This run uses the IHP SG13G2 PDK with a modified .lib file. The gates' delay, capacitance and power values were changed, so the results differ from those of the original IHP SG13G2. The other PDK files (.lef, .gds, wire RC) are unchanged.

`src/rtl/id_ex_stage.sv`:
```
// MIPS32 ID/EX pipeline register with ALU-control decode, EX-stage operand
// forwarding from EX/MEM and MEM/WB, and load-use hazard detection.
module id_ex_stage (
    input  logic        clk,
    input  logic        rst_n,
    input  logic        stall,
    input  logic        flush,
    input  logic        id_valid,
    input  logic [31:0] id_rs_data,
    input  logic [31:0] id_rt_data,
    input  logic [31:0] id_imm,
    input  logic [4:0]  id_rs,
    input  logic [4:0]  id_rt,
    input  logic [4:0]  id_rd,
    input  logic [1:0]  id_alu_op,
    input  logic [5:0]  id_funct,
    input  logic [5:0]  id_ctrl,
    input  logic        exmem_reg_write,
    input  logic [4:0]  exmem_rd,
    input  logic [31:0] exmem_result,
    input  logic        memwb_reg_write,
    input  logic [4:0]  memwb_rd,
    input  logic [31:0] memwb_result,
    output logic [31:0] alu_a,
    output logic [31:0] alu_b,
    output logic [3:0]  alu_ctrl,
    output logic        ex_valid,
    output logic [4:0]  ex_wr_reg,
    output logic [31:0] ex_store_data,
    output logic [3:0]  ex_ctrl,
    output logic        load_use_stall
);

    typedef struct packed {
        logic        valid;
        logic        alu_src;
        logic [3:0]  ctrl;      // {reg_write, mem_read, mem_write, mem_to_reg}
        logic [3:0]  alu_ctrl;
        logic [4:0]  rs;
        logic [4:0]  rt;
        logic [4:0]  wr_reg;
        logic [31:0] rs_data;
        logic [31:0] rt_data;
        logic [31:0] imm;
    } ex_reg_t;

    ex_reg_t ex_q;
    ex_reg_t ex_d;
    ex_reg_t bubble;
    logic [31:0] fwd_a;
    logic [31:0] fwd_b;

    function automatic logic [3:0] alu_decode(input logic [1:0] op, input logic [5:0] funct);
        logic [3:0] code;
        code = 4'b0010;
        case (op)
            2'b01: code = 4'b0110;
            2'b10: begin
                case (funct)
                    6'b100010: code = 4'b0110;
                    6'b100100: code = 4'b0000;
                    6'b100101: code = 4'b0001;
                    6'b101010: code = 4'b0111;
                    default:   code = 4'b0010;
                endcase
            end
            default: code = 4'b0010;
        endcase
        return code;
    endfunction

    // EX/MEM wins over MEM/WB since it holds the younger result; $0 never forwards.
    function automatic logic [31:0] fwd_sel(
        input logic [4:0]  r,
        input logic [31:0] latched,
        input logic        em_we,
        input logic [4:0]  em_rd,
        input logic [31:0] em_res,
        input logic        mw_we,
        input logic [4:0]  mw_rd,
        input logic [31:0] mw_res
    );
        logic [31:0] v;
        v = latched;
        if (em_we && em_rd != 5'd0 && em_rd == r)
            v = em_res;
        else if (mw_we && mw_rd != 5'd0 && mw_rd == r)
            v = mw_res;
        return v;
    endfunction

    always_comb begin
        bubble          = '0;
        bubble.alu_ctrl = 4'b0010;

        ex_d          = '0;
        ex_d.valid    = id_valid;
        ex_d.alu_src  = id_ctrl[5];
        ex_d.ctrl     = id_ctrl[3:0];
        ex_d.alu_ctrl = alu_decode(id_alu_op, id_funct);
        ex_d.rs       = id_rs;
        ex_d.rt       = id_rt;
        ex_d.wr_reg   = id_ctrl[4] ? id_rd : id_rt;
        ex_d.rs_data  = id_rs_data;
        ex_d.rt_data  = id_rt_data;
        ex_d.imm      = id_imm;
    end

    always_comb begin
        load_use_stall = ex_q.valid && ex_q.ctrl[2] && (ex_q.rt != 5'd0) && id_valid &&
                         ((ex_q.rt == id_rs) || (ex_q.rt == id_rt));
    end

    always_ff @(posedge clk) begin
        if (!rst_n)
            ex_q <= bubble;
        else if (flush)
            ex_q <= bubble;
        else if (stall)
            ex_q <= ex_q;
        else if (load_use_stall)
            ex_q <= bubble;
        else
            ex_q <= ex_d;
    end

    always_comb begin
        fwd_a = fwd_sel(ex_q.rs, ex_q.rs_data, exmem_reg_write, exmem_rd, exmem_result,
                        memwb_reg_write, memwb_rd, memwb_result);
        fwd_b = fwd_sel(ex_q.rt, ex_q.rt_data, exmem_reg_write, exmem_rd, exmem_result,
                        memwb_reg_write, memwb_rd, memwb_result);
    end

    assign alu_a         = fwd_a;
    assign alu_b         = ex_q.alu_src ? ex_q.imm : fwd_b;
    assign ex_store_data = fwd_b;
    assign alu_ctrl      = ex_q.alu_ctrl;
    assign ex_valid      = ex_q.valid;
    assign ex_wr_reg     = ex_q.wr_reg;
    assign ex_ctrl       = ex_q.ctrl;

endmodule

```
`config.mk`:
```
export PLATFORM = ihp-sg13g2
export DESIGN_NAME = id_ex_stage
export DESIGN_NICKNAME = d
export VERILOG_FILES = /design/src/rtl/id_ex_stage.sv
export SDC_FILE = /design/constraint.sdc
export NUM_CORES = 1
export LEC_CHECK = 0
export BUFFER_PORTS_ARGS = -buffer_cell sg13g2_buf_2
export CORE_MARGIN = 24
export CORE_UTILIZATION = 56
export DETAILED_ROUTE_END_ITERATION = 10
export LIB_FILES = /design/modified/sg13g2_stdcell_typ_1p20V_25C.lib
export MAX_ROUTING_LAYER = Metal4
export PLACE_DENSITY = 0.89
export SLEW_MARGIN = 20
export SYNTH_ARGS = -nofsm -noshare
export SYNTH_HDL_FRONTEND = slang
export SYNTH_SLANG_ARGS = --single-unit
```
`constraint.sdc`:
```
create_clock -name clk -period 3.72 [get_ports clk]
set_clock_uncertainty 0.2 [all_clocks]
set_input_delay 0.558 -clock clk [delete_from_list [all_inputs] [get_ports clk]]
set_output_delay 0.558 -clock clk [all_outputs]
set_load 0.05 [all_outputs]
```
`ihp-sg13g2_excerpts/config.mk`:
```
# From ihp-sg13g2/config.mk (excerpt)
# The design's config.mk overrides what is set with ?=.
export DONT_USE_CELLS += \
sg13g2_lgcp_1 \
sg13g2_sighold \
sg13g2_slgcp_1 \
sg13g2_dfrbp_2
export MIN_ROUTING_LAYER    ?= Metal2
export MAX_ROUTING_LAYER    ?= Metal5
```
`ihp-sg13g2_excerpts/tech.lef`:
```
# From ihp-sg13g2/lef/sg13g2_tech.lef (excerpt)
LAYER Metal2
  TYPE ROUTING ;
  DIRECTION VERTICAL ;
  PITCH 0.48 ;
  WIDTH 0.20 ;
END Metal2
LAYER Metal3
  TYPE ROUTING ;
  DIRECTION HORIZONTAL ;
  PITCH 0.42 ;
  WIDTH 0.20 ;
END Metal3
LAYER Metal4
  TYPE ROUTING ;
  DIRECTION VERTICAL ;
  PITCH 0.48 ;
  WIDTH 0.20 ;
END Metal4
LAYER Metal5
  TYPE ROUTING ;
  DIRECTION HORIZONTAL ;
  PITCH 0.42 ;
  WIDTH 0.20 ;
END Metal5
# From ihp-sg13g2/lef/sg13g2_stdcell.lef (excerpt)
SITE CoreSite
  CLASS CORE ;
  SIZE 0.48 BY 3.78 ;
END CoreSite
```
`ihp-sg13g2_excerpts/setRC.tcl`:
```
# From ihp-sg13g2/setRC.tcl (excerpt)
# Resistance in kohm and capacitance in pF, per um of wire. Final timing uses extracted values instead.
set_layer_rc -layer Metal2 -resistance 2.53519E-03 -capacitance 1.69121E-04
set_layer_rc -layer Metal3 -resistance 1.54329E-03 -capacitance 1.82832E-04
set_layer_rc -layer Metal4 -resistance 6.31424E-04 -capacitance 1.66454E-04
set_layer_rc -layer Metal5 -resistance 6.84051E-04 -capacitance 8.57431E-05
set_wire_rc -signal -resistance 2.07259E-03 -capacitance 1.73072E-04
set_wire_rc -clock -resistance 2.48603E-03 -capacitance 1.44812E-04
```
`ihp-sg13g2_excerpts/modified/cells.lib`:
```
/* modified .lib (not the original values) */
/* An excerpt, not the whole library; the values are the modified ones that the flow read. Cells:
   for some kinds of gate, the type with the most instances after synthesis. It also covers part of
   the worst setup path after synthesis. Delay tables are given for some arcs of that path, cut to
   the rows and columns near its slews and loads. Of an arc's conditions, only those that set its
   delay on the path are kept. The other tables are samples, cut to their first index points. Other
   cells, attributes and tables are omitted. */
/* /design/modified/sg13g2_stdcell_typ_1p20V_25C.lib (modified) */
library (sg13g2_stdcell_typ_1p20V_25C) {
  delay_model : table_lookup;
  capacitive_load_unit (1,pf);
  leakage_power_unit : "1pW";
  time_unit : "1ns";
  voltage_unit : "1V";
  nom_voltage : 1.2;
  power_lut_template (POWER_7x7ds1) {
    variable_1 : input_transition_time;
    variable_2 : total_output_net_capacitance;
  }
  lu_table_template (TIMING_DELAY_7x7ds1) {
    variable_1 : input_net_transition;
    variable_2 : total_output_net_capacitance;
  }
  power_lut_template (passive_POWER_7x1ds1) {
    variable_1 : input_transition_time;
  }
  cell (sg13g2_a21oi_1) {
    area : 9.072;
    cell_leakage_power : 93.8711;
    pin (Y) {
      direction : "output";
      function : "!((A1*A2)+B1)";
    }
    pin (A1) {
      direction : "input";
      capacitance : 0.00265225;
      rise_capacitance : 0.00262761;
      fall_capacitance : 0.00267689;
    }
    pin (A2) {
      direction : "input";
      capacitance : 0.00268355;
      rise_capacitance : 0.00272432;
      fall_capacitance : 0.00264278;
    }
    pin (B1) {
      direction : "input";
      capacitance : 0.0025329;
      rise_capacitance : 0.00259494;
      fall_capacitance : 0.00247086;
    }
  }
  cell (sg13g2_a221oi_1) {
    area : 14.5152;
    pin (Y) {
      direction : "output";
      function : "!((A1*A2)+(B1*B2)+C1)";
      timing () {
        related_pin : "B2";
        timing_sense : negative_unate;
        timing_type : combinational;
        when : "(A1 * !A2 * B1 * !C1)";
        cell_rise (TIMING_DELAY_7x7ds1) {
          index_1 ("0.0186, 0.0966, 0.174");
          index_2 ("0.001, 0.0234, 0.039");
          values ( \
            "0.0847954, 0.242451, 0.350881", \
            "0.107651, 0.266696, 0.375389", \
            "0.124416, 0.287829, 0.396654" \
          );
        }
      }
    }
    pin (A1) {
      direction : "input";
      capacitance : 0.00261056;
      rise_capacitance : 0.0025883;
      fall_capacitance : 0.00263283;
    }
    pin (A2) {
      direction : "input";
      capacitance : 0.00264217;
      rise_capacitance : 0.00268467;
      fall_capacitance : 0.00259969;
    }
    pin (B1) {
      direction : "input";
      capacitance : 0.00257359;
      rise_capacitance : 0.00256626;
      fall_capacitance : 0.00258091;
    }
    pin (B2) {
      direction : "input";
      capacitance : 0.00265812;
      rise_capacitance : 0.00271502;
      fall_capacitance : 0.00260123;
    }
    pin (C1) {
      direction : "input";
      capacitance : 0.00251319;
      rise_capacitance : 0.00258137;
      fall_capacitance : 0.00244502;
    }
  }
  cell (sg13g2_and2_1) {
    area : 9.072;
    cell_leakage_power : 111.464;
    pin (X) {
      direction : "output";
      function : "(A*B)";
      timing () {
        related_pin : "A";
        timing_sense : positive_unate;
        timing_type : combinational;
        cell_rise (TIMING_DELAY_7x7ds1) {
          index_1 ("0.0186, 0.0966, 0.174");
          index_2 ("0.001, 0.0234, 0.039");
          values ( \
            "0.0377896, 0.0769967, 0.101907", \
            "0.0561377, 0.0958996, 0.120767", \
            "0.0681783, 0.108411, 0.133407" \
          );
        }
      }
    }
    pin (A) {
      direction : "input";
      capacitance : 0.00261884;
      rise_capacitance : 0.0026207;
      fall_capacitance : 0.00261696;
    }
    pin (B) {
      direction : "input";
      capacitance : 0.0026122;
      rise_capacitance : 0.00266718;
      fall_capacitance : 0.00255722;
    }
  }
  cell (sg13g2_buf_1) {
    area : 7.2576;
    cell_leakage_power : 95.9758;
    pin (X) {
      direction : "output";
      function : "A";
      timing () {
        related_pin : "A";
        timing_sense : positive_unate;
        timing_type : combinational;
        cell_rise (TIMING_DELAY_7x7ds1) {
          index_1 ("0.0186, 0.0966, 0.174");
          index_2 ("0.0234, 0.039");
          values ( \
            "0.121081, 0.166836", \
            "0.156689, 0.202519", \
            "0.179318, 0.22506" \
          );
        }
      }
    }
    pin (A) {
      direction : "input";
      capacitance : 0.00235393;
      rise_capacitance : 0.00238444;
      fall_capacitance : 0.00232341;
    }
  }
  cell (sg13g2_buf_8) {
    area : 23.5872;
    pin (X) {
      direction : "output";
      function : "A";
      timing () {
        related_pin : "A";
        timing_sense : positive_unate;
        timing_type : combinational;
        cell_rise (TIMING_DELAY_7x7ds1) {
          index_1 ("0.0966, 0.174, 0.3294");
          index_2 ("0.001, 0.1872");
          values ( \
            "0.0983624, 0.17608", \
            "0.12419, 0.203969", \
            "0.161536, 0.246001" \
          );
        }
      }
    }
    pin (A) {
      direction : "input";
      capacitance : 0.00890841;
      rise_capacitance : 0.0090572;
      fall_capacitance : 0.00875963;
    }
  }
  cell (sg13g2_dfrbpq_1) {
    area : 48.9888;
    cell_leakage_power : 484.99;
    pin (Q) {
      direction : "output";
      function : "IQ";
      timing () {
        related_pin : "CLK";
        timing_sense : non_unate;
        timing_type : rising_edge;
        cell_rise (TIMING_DELAY_7x7ds1) {
          index_1 ("0.0186, 0.0966");
          index_2 ("0.001, 0.0234");
          values ( \
            "0.157875, 0.223772", \
            "0.195822, 0.262299" \
          );
        }
      }
    }
    pin (CLK) {
      direction : "input";
      capacitance : 0.00265889;
      rise_capacitance : 0.00285058;
      fall_capacitance : 0.00243526;
      internal_power () {
        rise_power (passive_POWER_7x1ds1) {
          index_1 ("0.0186, 0.0966");
          values ( \
            "0.00706995, 0.00682272" \
          );
        }
      }
    }
    pin (D) {
      direction : "input";
      capacitance : 0.00136284;
      rise_capacitance : 0.00135315;
      fall_capacitance : 0.00137253;
    }
    pin (RESET_B) {
      direction : "input";
      capacitance : 0.00488319;
      rise_capacitance : 0.00489273;
      fall_capacitance : 0.00487524;
    }
    ff (IQ,IQN) {
      clear : "RESET_B'";
      clocked_on : "CLK";
      next_state : "D";
    }
  }
  cell (sg13g2_inv_1) {
    area : 5.4432;
    cell_leakage_power : 51.0326;
    pin (Y) {
      direction : "output";
      function : "!(A)";
      timing () {
        related_pin : "A";
        timing_sense : negative_unate;
        timing_type : combinational;
        cell_rise (TIMING_DELAY_7x7ds1) {
          index_1 ("0.0186, 0.0966");
          index_2 ("0.001, 0.0234, 0.039");
          values ( \
            "0.0158348, 0.0653706, 0.0986655", \
            "0.0306717, 0.0980818, 0.132703" \
          );
        }
      }
    }
    pin (A) {
      direction : "input";
      capacitance : 0.00335492;
      rise_capacitance : 0.00341546;
      fall_capacitance : 0.00329438;
    }
  }
  cell (sg13g2_mux2_1) {
    area : 18.144;
    cell_leakage_power : 209.388;
    pin (X) {
      direction : "output";
      function : "(!S*A0)+(S*A1)";
      timing () {
        related_pin : "A1";
        timing_sense : positive_unate;
        timing_type : combinational;
        cell_rise (TIMING_DELAY_7x7ds1) {
          index_1 ("0.3294, 0.6408, 1.263");
          index_2 ("0.039, 0.0648");
          values ( \
            "0.209503, 0.261958", \
            "0.249496, 0.301939", \
            "0.304656, 0.357764" \
          );
        }
      }
      internal_power () {
        related_pin : "S";
        rise_power (POWER_7x7ds1) {
          index_1 ("0.0186, 0.0966, 0.174");
          index_2 ("0.001, 0.0234, 0.039");
          values ( \
            "0.0061722, 0.00643101, 0.00644971", \
            "0.00611009, 0.00635578, 0.00639549", \
            "0.00608888, 0.00628642, 0.0063283" \
          );
        }
      }
    }
    pin (A0) {
      direction : "input";
      capacitance : 0.00250249;
      rise_capacitance : 0.00254071;
      fall_capacitance : 0.00246427;
    }
    pin (A1) {
      direction : "input";
      capacitance : 0.00259615;
      rise_capacitance : 0.00263421;
      fall_capacitance : 0.00255809;
    }
    pin (S) {
      direction : "input";
      capacitance : 0.00454528;
      rise_capacitance : 0.00458693;
      fall_capacitance : 0.00450363;
    }
  }
  cell (sg13g2_nand2_1) {
    area : 7.2576;
    cell_leakage_power : 129.181;
    pin (Y) {
      direction : "output";
      function : "!(A*B)";
      timing () {
        related_pin : "A";
        timing_sense : negative_unate;
        timing_type : combinational;
        cell_rise (TIMING_DELAY_7x7ds1) {
          index_1 ("0.0186, 0.0966, 0.174");
          index_2 ("0.001, 0.0234, 0.039");
          values ( \
            "0.0127221, 0.0486418, 0.0728538", \
            "0.0244751, 0.0725273, 0.097603", \
            "0.0303404, 0.0914525, 0.119523" \
          );
        }
      }
    }
    pin (A) {
      direction : "input";
      capacitance : 0.00352083;
      rise_capacitance : 0.00357172;
      fall_capacitance : 0.00346995;
    }
    pin (B) {
      direction : "input";
      capacitance : 0.00363331;
      rise_capacitance : 0.00377716;
      fall_capacitance : 0.00348944;
    }
  }
  cell (sg13g2_nor4_1) {
    area : 10.8864;
    cell_leakage_power : 123.705;
    pin (Y) {
      direction : "output";
      function : "!(A+B+C+D)";
      timing () {
        related_pin : "A";
        timing_sense : negative_unate;
        timing_type : combinational;
        cell_rise (TIMING_DELAY_7x7ds1) {
          index_1 ("0.0186, 0.0966");
          index_2 ("0.001, 0.0234, 0.039");
          values ( \
            "0.0845851, 0.279299, 0.413158", \
            "0.103048, 0.298331, 0.432529" \
          );
        }
      }
    }
    pin (A) {
      direction : "input";
      capacitance : 0.00325556;
      rise_capacitance : 0.00321812;
      fall_capacitance : 0.00329299;
    }
    pin (B) {
      direction : "input";
      capacitance : 0.00327327;
      rise_capacitance : 0.00326332;
      fall_capacitance : 0.00328321;
    }
    pin (C) {
      direction : "input";
      capacitance : 0.00323984;
      rise_capacitance : 0.00325493;
      fall_capacitance : 0.00322474;
    }
    pin (D) {
      direction : "input";
      capacitance : 0.00308752;
      rise_capacitance : 0.00318766;
      fall_capacitance : 0.0029874;
    }
  }
  cell (sg13g2_o21ai_1) {
    area : 9.072;
    cell_leakage_power : 105.111;
    pin (Y) {
      direction : "output";
      function : "!((A1+A2)*B1)";
      timing () {
        related_pin : "A1";
        timing_sense : negative_unate;
        timing_type : combinational;
        cell_rise (TIMING_DELAY_7x7ds1) {
          index_1 ("0.0186, 0.0966");
          index_2 ("0.001, 0.0234, 0.039");
          values ( \
            "0.0401049, 0.134176, 0.19859", \
            "0.057209, 0.153619, 0.218203" \
          );
        }
      }
      internal_power () {
        related_pin : "B1";
        rise_power (POWER_7x7ds1) {
          index_1 ("0.0186, 0.0966, 0.174");
          index_2 ("0.001, 0.0234, 0.039");
          values ( \
            "0.00176066, 0.00229458, 0.00228666", \
            "0.00160122, 0.0020492, 0.00208971", \
            "0.00175537, 0.00189881, 0.00204057" \
          );
        }
      }
    }
    pin (A1) {
      direction : "input";
      capacitance : 0.00310183;
      rise_capacitance : 0.00318705;
      fall_capacitance : 0.00301661;
    }
    pin (A2) {
      direction : "input";
      capacitance : 0.00307335;
      rise_capacitance : 0.00324534;
      fall_capacitance : 0.00290137;
    }
    pin (B1) {
      direction : "input";
      capacitance : 0.00295286;
      rise_capacitance : 0.00303565;
      fall_capacitance : 0.00287007;
    }
  }
  cell (sg13g2_or2_1) {
    area : 9.072;
    cell_leakage_power : 114.895;
    pin (X) {
      direction : "output";
      function : "(A+B)";
      timing () {
        related_pin : "B";
        timing_sense : positive_unate;
        timing_type : combinational;
        cell_fall (TIMING_DELAY_7x7ds1) {
          index_1 ("0.0186, 0.0966");
          index_2 ("0.001, 0.0234, 0.039");
          values ( \
            "0.0705334, 0.123652, 0.153054", \
            "0.0967411, 0.150569, 0.180238" \
          );
        }
      }
    }
    pin (A) {
      direction : "input";
      capacitance : 0.00227125;
      rise_capacitance : 0.00226256;
      fall_capacitance : 0.00227993;
    }
    pin (B) {
      direction : "input";
      capacitance : 0.00211335;
      rise_capacitance : 0.00216104;
      fall_capacitance : 0.00206565;
    }
  }
  cell (sg13g2_tiehi) {
    area : 7.2576;
    cell_leakage_power : 80.7119;
    pin (L_HI) {
      direction : "output";
      function : "1";
    }
  }
  cell (sg13g2_xor2_1) {
    area : 14.5152;
    cell_leakage_power : 262.44;
    pin (X) {
      direction : "output";
      function : "(A^B)";
      timing () {
        related_pin : "A";
        timing_sense : non_unate;
        timing_type : combinational;
        cell_rise (TIMING_DELAY_7x7ds1) {
          index_1 ("0.0186, 0.0966, 0.174");
          index_2 ("0.001, 0.0234, 0.039");
          values ( \
            "0.0634243, 0.20592, 0.303516", \
            "0.0943268, 0.241668, 0.339581", \
            "0.113238, 0.27176, 0.370493" \
          );
        }
      }
    }
    pin (A) {
      direction : "input";
      capacitance : 0.00695178;
      rise_capacitance : 0.00703452;
      fall_capacitance : 0.00686902;
    }
    pin (B) {
      direction : "input";
      capacitance : 0.00621409;
      rise_capacitance : 0.00631229;
      fall_capacitance : 0.00611588;
    }
  }
}
```
The following results are with the modified .lib, not the original.
======== The excerpt's cells in the synthesized netlist ========
cells by type
  library cell                   number  total area (um^2)
  inv_1                          187     1,017.9
  o21ai_1                        176     1,596.7
  nand2_1                        157     1,139.4
  dfrbpq_1                       120     5,878.7
  mux2_1                         68      1,233.8
  a21oi_1                        61      553.4
  buf_1                          48      348.4
  a221oi_1                       30      435.5
  xor2_1                         21      304.8
  nor4_1                         8       87.1
  buf_8                          6       141.5
  or2_1                          3       27.2
  and2_1                         2       18.1
  tiehi                          1       7.3
  types not in the excerpt (18)  80      997.5
  all cells                      968     13,787.2

======== Worst setup path after synthesis, arc by arc ========
Ideal clock, no wire load.
launch
  path kind ............................... input -> output
  input arrival ........................... 0.5580 ns
arcs
  library cell  timing arc  edge in and out  input slew (ns)  load (pF)  cell delay (ns)  output arrival (ns)
  or2_1         B->X        fall->fall       0.0000           0.0026     0.0681           0.6261
  a221oi_1      B2->Y       fall->rise       0.0222           0.0091     0.1426           0.7686
  buf_8         A->X        rise->rise       0.1431           0.0247     0.1239           0.8926
  buf_1         A->X        rise->rise       0.0332           0.0264     0.1366           1.0292
  a22oi_1       B2->Y       rise->fall       0.1218           0.0026     0.0576           1.0868
  a22oi_1       B2->Y       fall->rise       0.0492           0.0526     0.2875           1.3743
  mux2_1        A1->X       rise->rise       0.3692           0.0500     0.2370           1.6113
end of the path
  arrival time ............................ 1.6113 ns
  required time ........................... 2.9620 ns
  path slack .............................. 1.3507 ns

The following results are with the modified .lib, not the original.
==> flow_summary_export.csv <==
group,metric,value,unit
floorplanning,die_area,42000,um^2
global_route,grt_pass1_vias,8182,
global_route,overflow,0,
placement,gp_congestion,0.788,
logic_synthesis,synth.yosys.warnings,1,
critical_path,cpMostUsedCell,"buf_1",
placement,hpwl,33900,um
cts,cts_max_level,5,
sta,max_slew_margin,83.2,%
sta,rsz0062_at_grt,"no",
cts,clk_latency,390,ps
power,p_sw,0.789,mW
layout,final_common_cell,"buf_2",
logic_synthesis,synthesis.area,13800,um^2
logic_synthesis,synthDistinctLibCells,32,
sta,clock.fmax,352,MHz
sta,drv_fanout,1,
sta,fin_crit,2840,ps
logic_synthesis,synth_top_area_share,42.6,%
power,sw_frac_of_total,26.5,%
critical_path,path_depth,9,
layout,design_area,18700,um^2
placement,placed_area,17200,um^2
floorplanning,num_io_pins,317,
critical_path,max_stage_delay,290,ps
global_route,grt_pass1_wl,59600,um
layout,final_util,79.2,%
global_route,grt_max_degree,17,
cts,cts_made_buffers,49,
sta,hold_viol,0,
sta,drv_slew,0,
drt,drt_pass1_iterations,5,
cts,cts_tree,"done",
layout,multi_input_area,5930,um^2
layout,register_area,5880,um^2
layout,final_cell_mix,"323 x buf_2, 187 x inv_1, 176 x o21ai_1",
sta,setup_viol,0,
floorplanning,fp.dieH,205,um
floorplanning,die_x,205,um
global_route,track_usage,17.5,%
cts,cts_resized,0,
drt,wl_per_cell,28.0,um
logic_synthesis,avgSynthCellArea,14.2,um^2
floorplanning,coreArea,23700,um^2
critical_path,cp.buffers_inverters,4,
drt,wl_metal4,2090,um
status,outcome,"finished, violations left",
sta,tns,0,ps
layout,n_antenna_cell,0,
critical_path,crit_path_start_kind,"register",
critical_path,cp_top_family,"buffers and inverters",
logic_synthesis,synth_flop_cell,"dfrbpq_1",
critical_path,worstPathCellList,"or2_1, a221oi_1, buf_1, buf_1, buf_1, a21oi_1, a221oi_1, o21ai_1, buf_2",
critical_path,required,2960,ps
critical_path,endpoint_kind,"primary output",
layout,largest_reg_flops,107,
drt,vias,8133,
floorplanning,num_rows,40,
critical_path,cp_max_fo,8,
layout,nFillCells,1027,
status,violations,"max-fanout violations",
cts,path_clk_slew,20,ps
power,power_frac_clock,48.3,%
power,p_seq_share,39.2,%
critical_path,criticalPathCategory,"reg -> out",
logic_synthesis,synth_seq_area_share,42.6,%
layout,area_growth,35.9,%
power,power.density,159,nW/um^2
power,comb_power_share,12.5,%
hold_path,hold_path.class,"reg -> reg",
cts,root_buffer,"buf_8",
sta,post-route-period-util,76.3,%
logic_synthesis,synth_area_leaders,"dfrbpq_1 43%, o21ai_1 12%, mux2_1 8.9%, nand2_1 8.3%, inv_1 7.4%",
drt,routed_via_density,5.59,
logic_synthesis,synth.largest_area_cell,"dfrbpq_1",
cts,cts.sinks,120,
logic_synthesis,synth_seq_cells,120,
placement,dp_slack,948,ps
drt,ant_nets,0,
power,ir_worst_vdd,2.30,mV
layout,fin_nets,1656,
logic_synthesis,syn_inst,968,
power,p_int,2.19,mW
drt,drtIter0Drc,719,
critical_path,r2r_cells,9,
floorplanning,start_util,58.3,%
power,leakage,499,nW
layout,drive_gt1_share,25.8,%
drt,drc,0,
run,max-cap-violations,0,
hold_path,holdPathStages,2,
drt,wl_metal3,18700,um
critical_path,crit_slowest_cell,"a221oi_1",
cts,postCtsHoldBufs,0,
cts,clk_path_buf_depth,3,
sta,worst_pin_slew,422,ps
sta,setup_ws,880,ps
floorplanning,tapCellCount,0,
drt,wl_metal2,20000,um
cts,cts_setup_buffers,0,
global_route,antenna_found_initial,0,
drt,drt_wl_total,40800,um
critical_path,worstPathArrival,2080,ps
placement,portBuffers,315,
[power groups by stage]
stage                     clock network [mW]  logic [mW]  registers (mW)
after floorplan                            0       0.229            1.17
after global placement                     0       0.355            1.18
after detailed placement                   0       0.364            1.18
after CTS                               1.45       0.367            1.17
after global routing                    1.52       0.404            1.17
final                                   1.44       0.374            1.17
[layer usage]
layer   track usage (%)  vias up  part of all wire (%)
Metal5                -        -                     0
Metal4            0.388        0                   5.1
Metal3             20.5      319                    46
Metal2             30.9     3738                    49
Metal1                -     4076                     -
[worst min-delay path: stages, from the launching register on]
cell,delay (ps)
dfrbpq_1,180
nand2_1,20
o21ai_1,20
[final cells by class]
cell class / instances / area share, %
multi-input combinational: 573 / 31.6
sequential: 120 / 31.4
timing repair buffer: 398 / 18.5
clock buffer: 57 / 8.41
inverter: 187 / 5.43
tie: 121 / 4.69
[logic make-up after synthesis]
logic type      count (synthesis)  synth area share (%)
mux                            68                  8.95
flops                         120                  42.6
buf+inv                       273                  14.3
simple gates                  194                  11.0
other cells                     2                 0.105
xor+xnor                       28                  2.95
compound gates                283                  20.1
[synthesized netlist by cell type (3+ instances only)]
master	number
o21ai_1	176
buf_2	24
a21o_1	4
xor2_1	21
xnor2_1	7
or2_1	3
buf_1	48
dfrbpq_1	120
buf_8	6
a22oi_1	12
a221oi_1	30
a21oi_1	61
nor2_1	7
mux2_1	68
inv_1	187
nand2_1	157
buf_16	4
nor3_1	4
nor4_1	8
buf_4	4
[per-stage QoR]
step / instances / hold slack [ps] / power, mW
4_1_cts: 1456 / 50.4 / 2.98
3_3_place_gp: 1399 / 38.1 / 1.53
5_1_grt: 1456 / 58.4 / 3.09
2_1_floorplan: 1087 / 31.2 / 1.40
3_5_place_dp: 1399 / 44.1 / 1.54
6_report: 1456 / 48.6 / 2.98
[worst paths after layout]
path                     from  slack (ps)          end
hold / removal    alu_ctrl[0]          50  alu_ctrl[0]
setup reg to reg    ex_q[101]        1720      ex_q[3]
setup / recovery    ex_q[102]         880    alu_b[16]
hold reg to reg   alu_ctrl[0]          50  alu_ctrl[0]
Note: power is estimated with default switching activity, not from simulation.
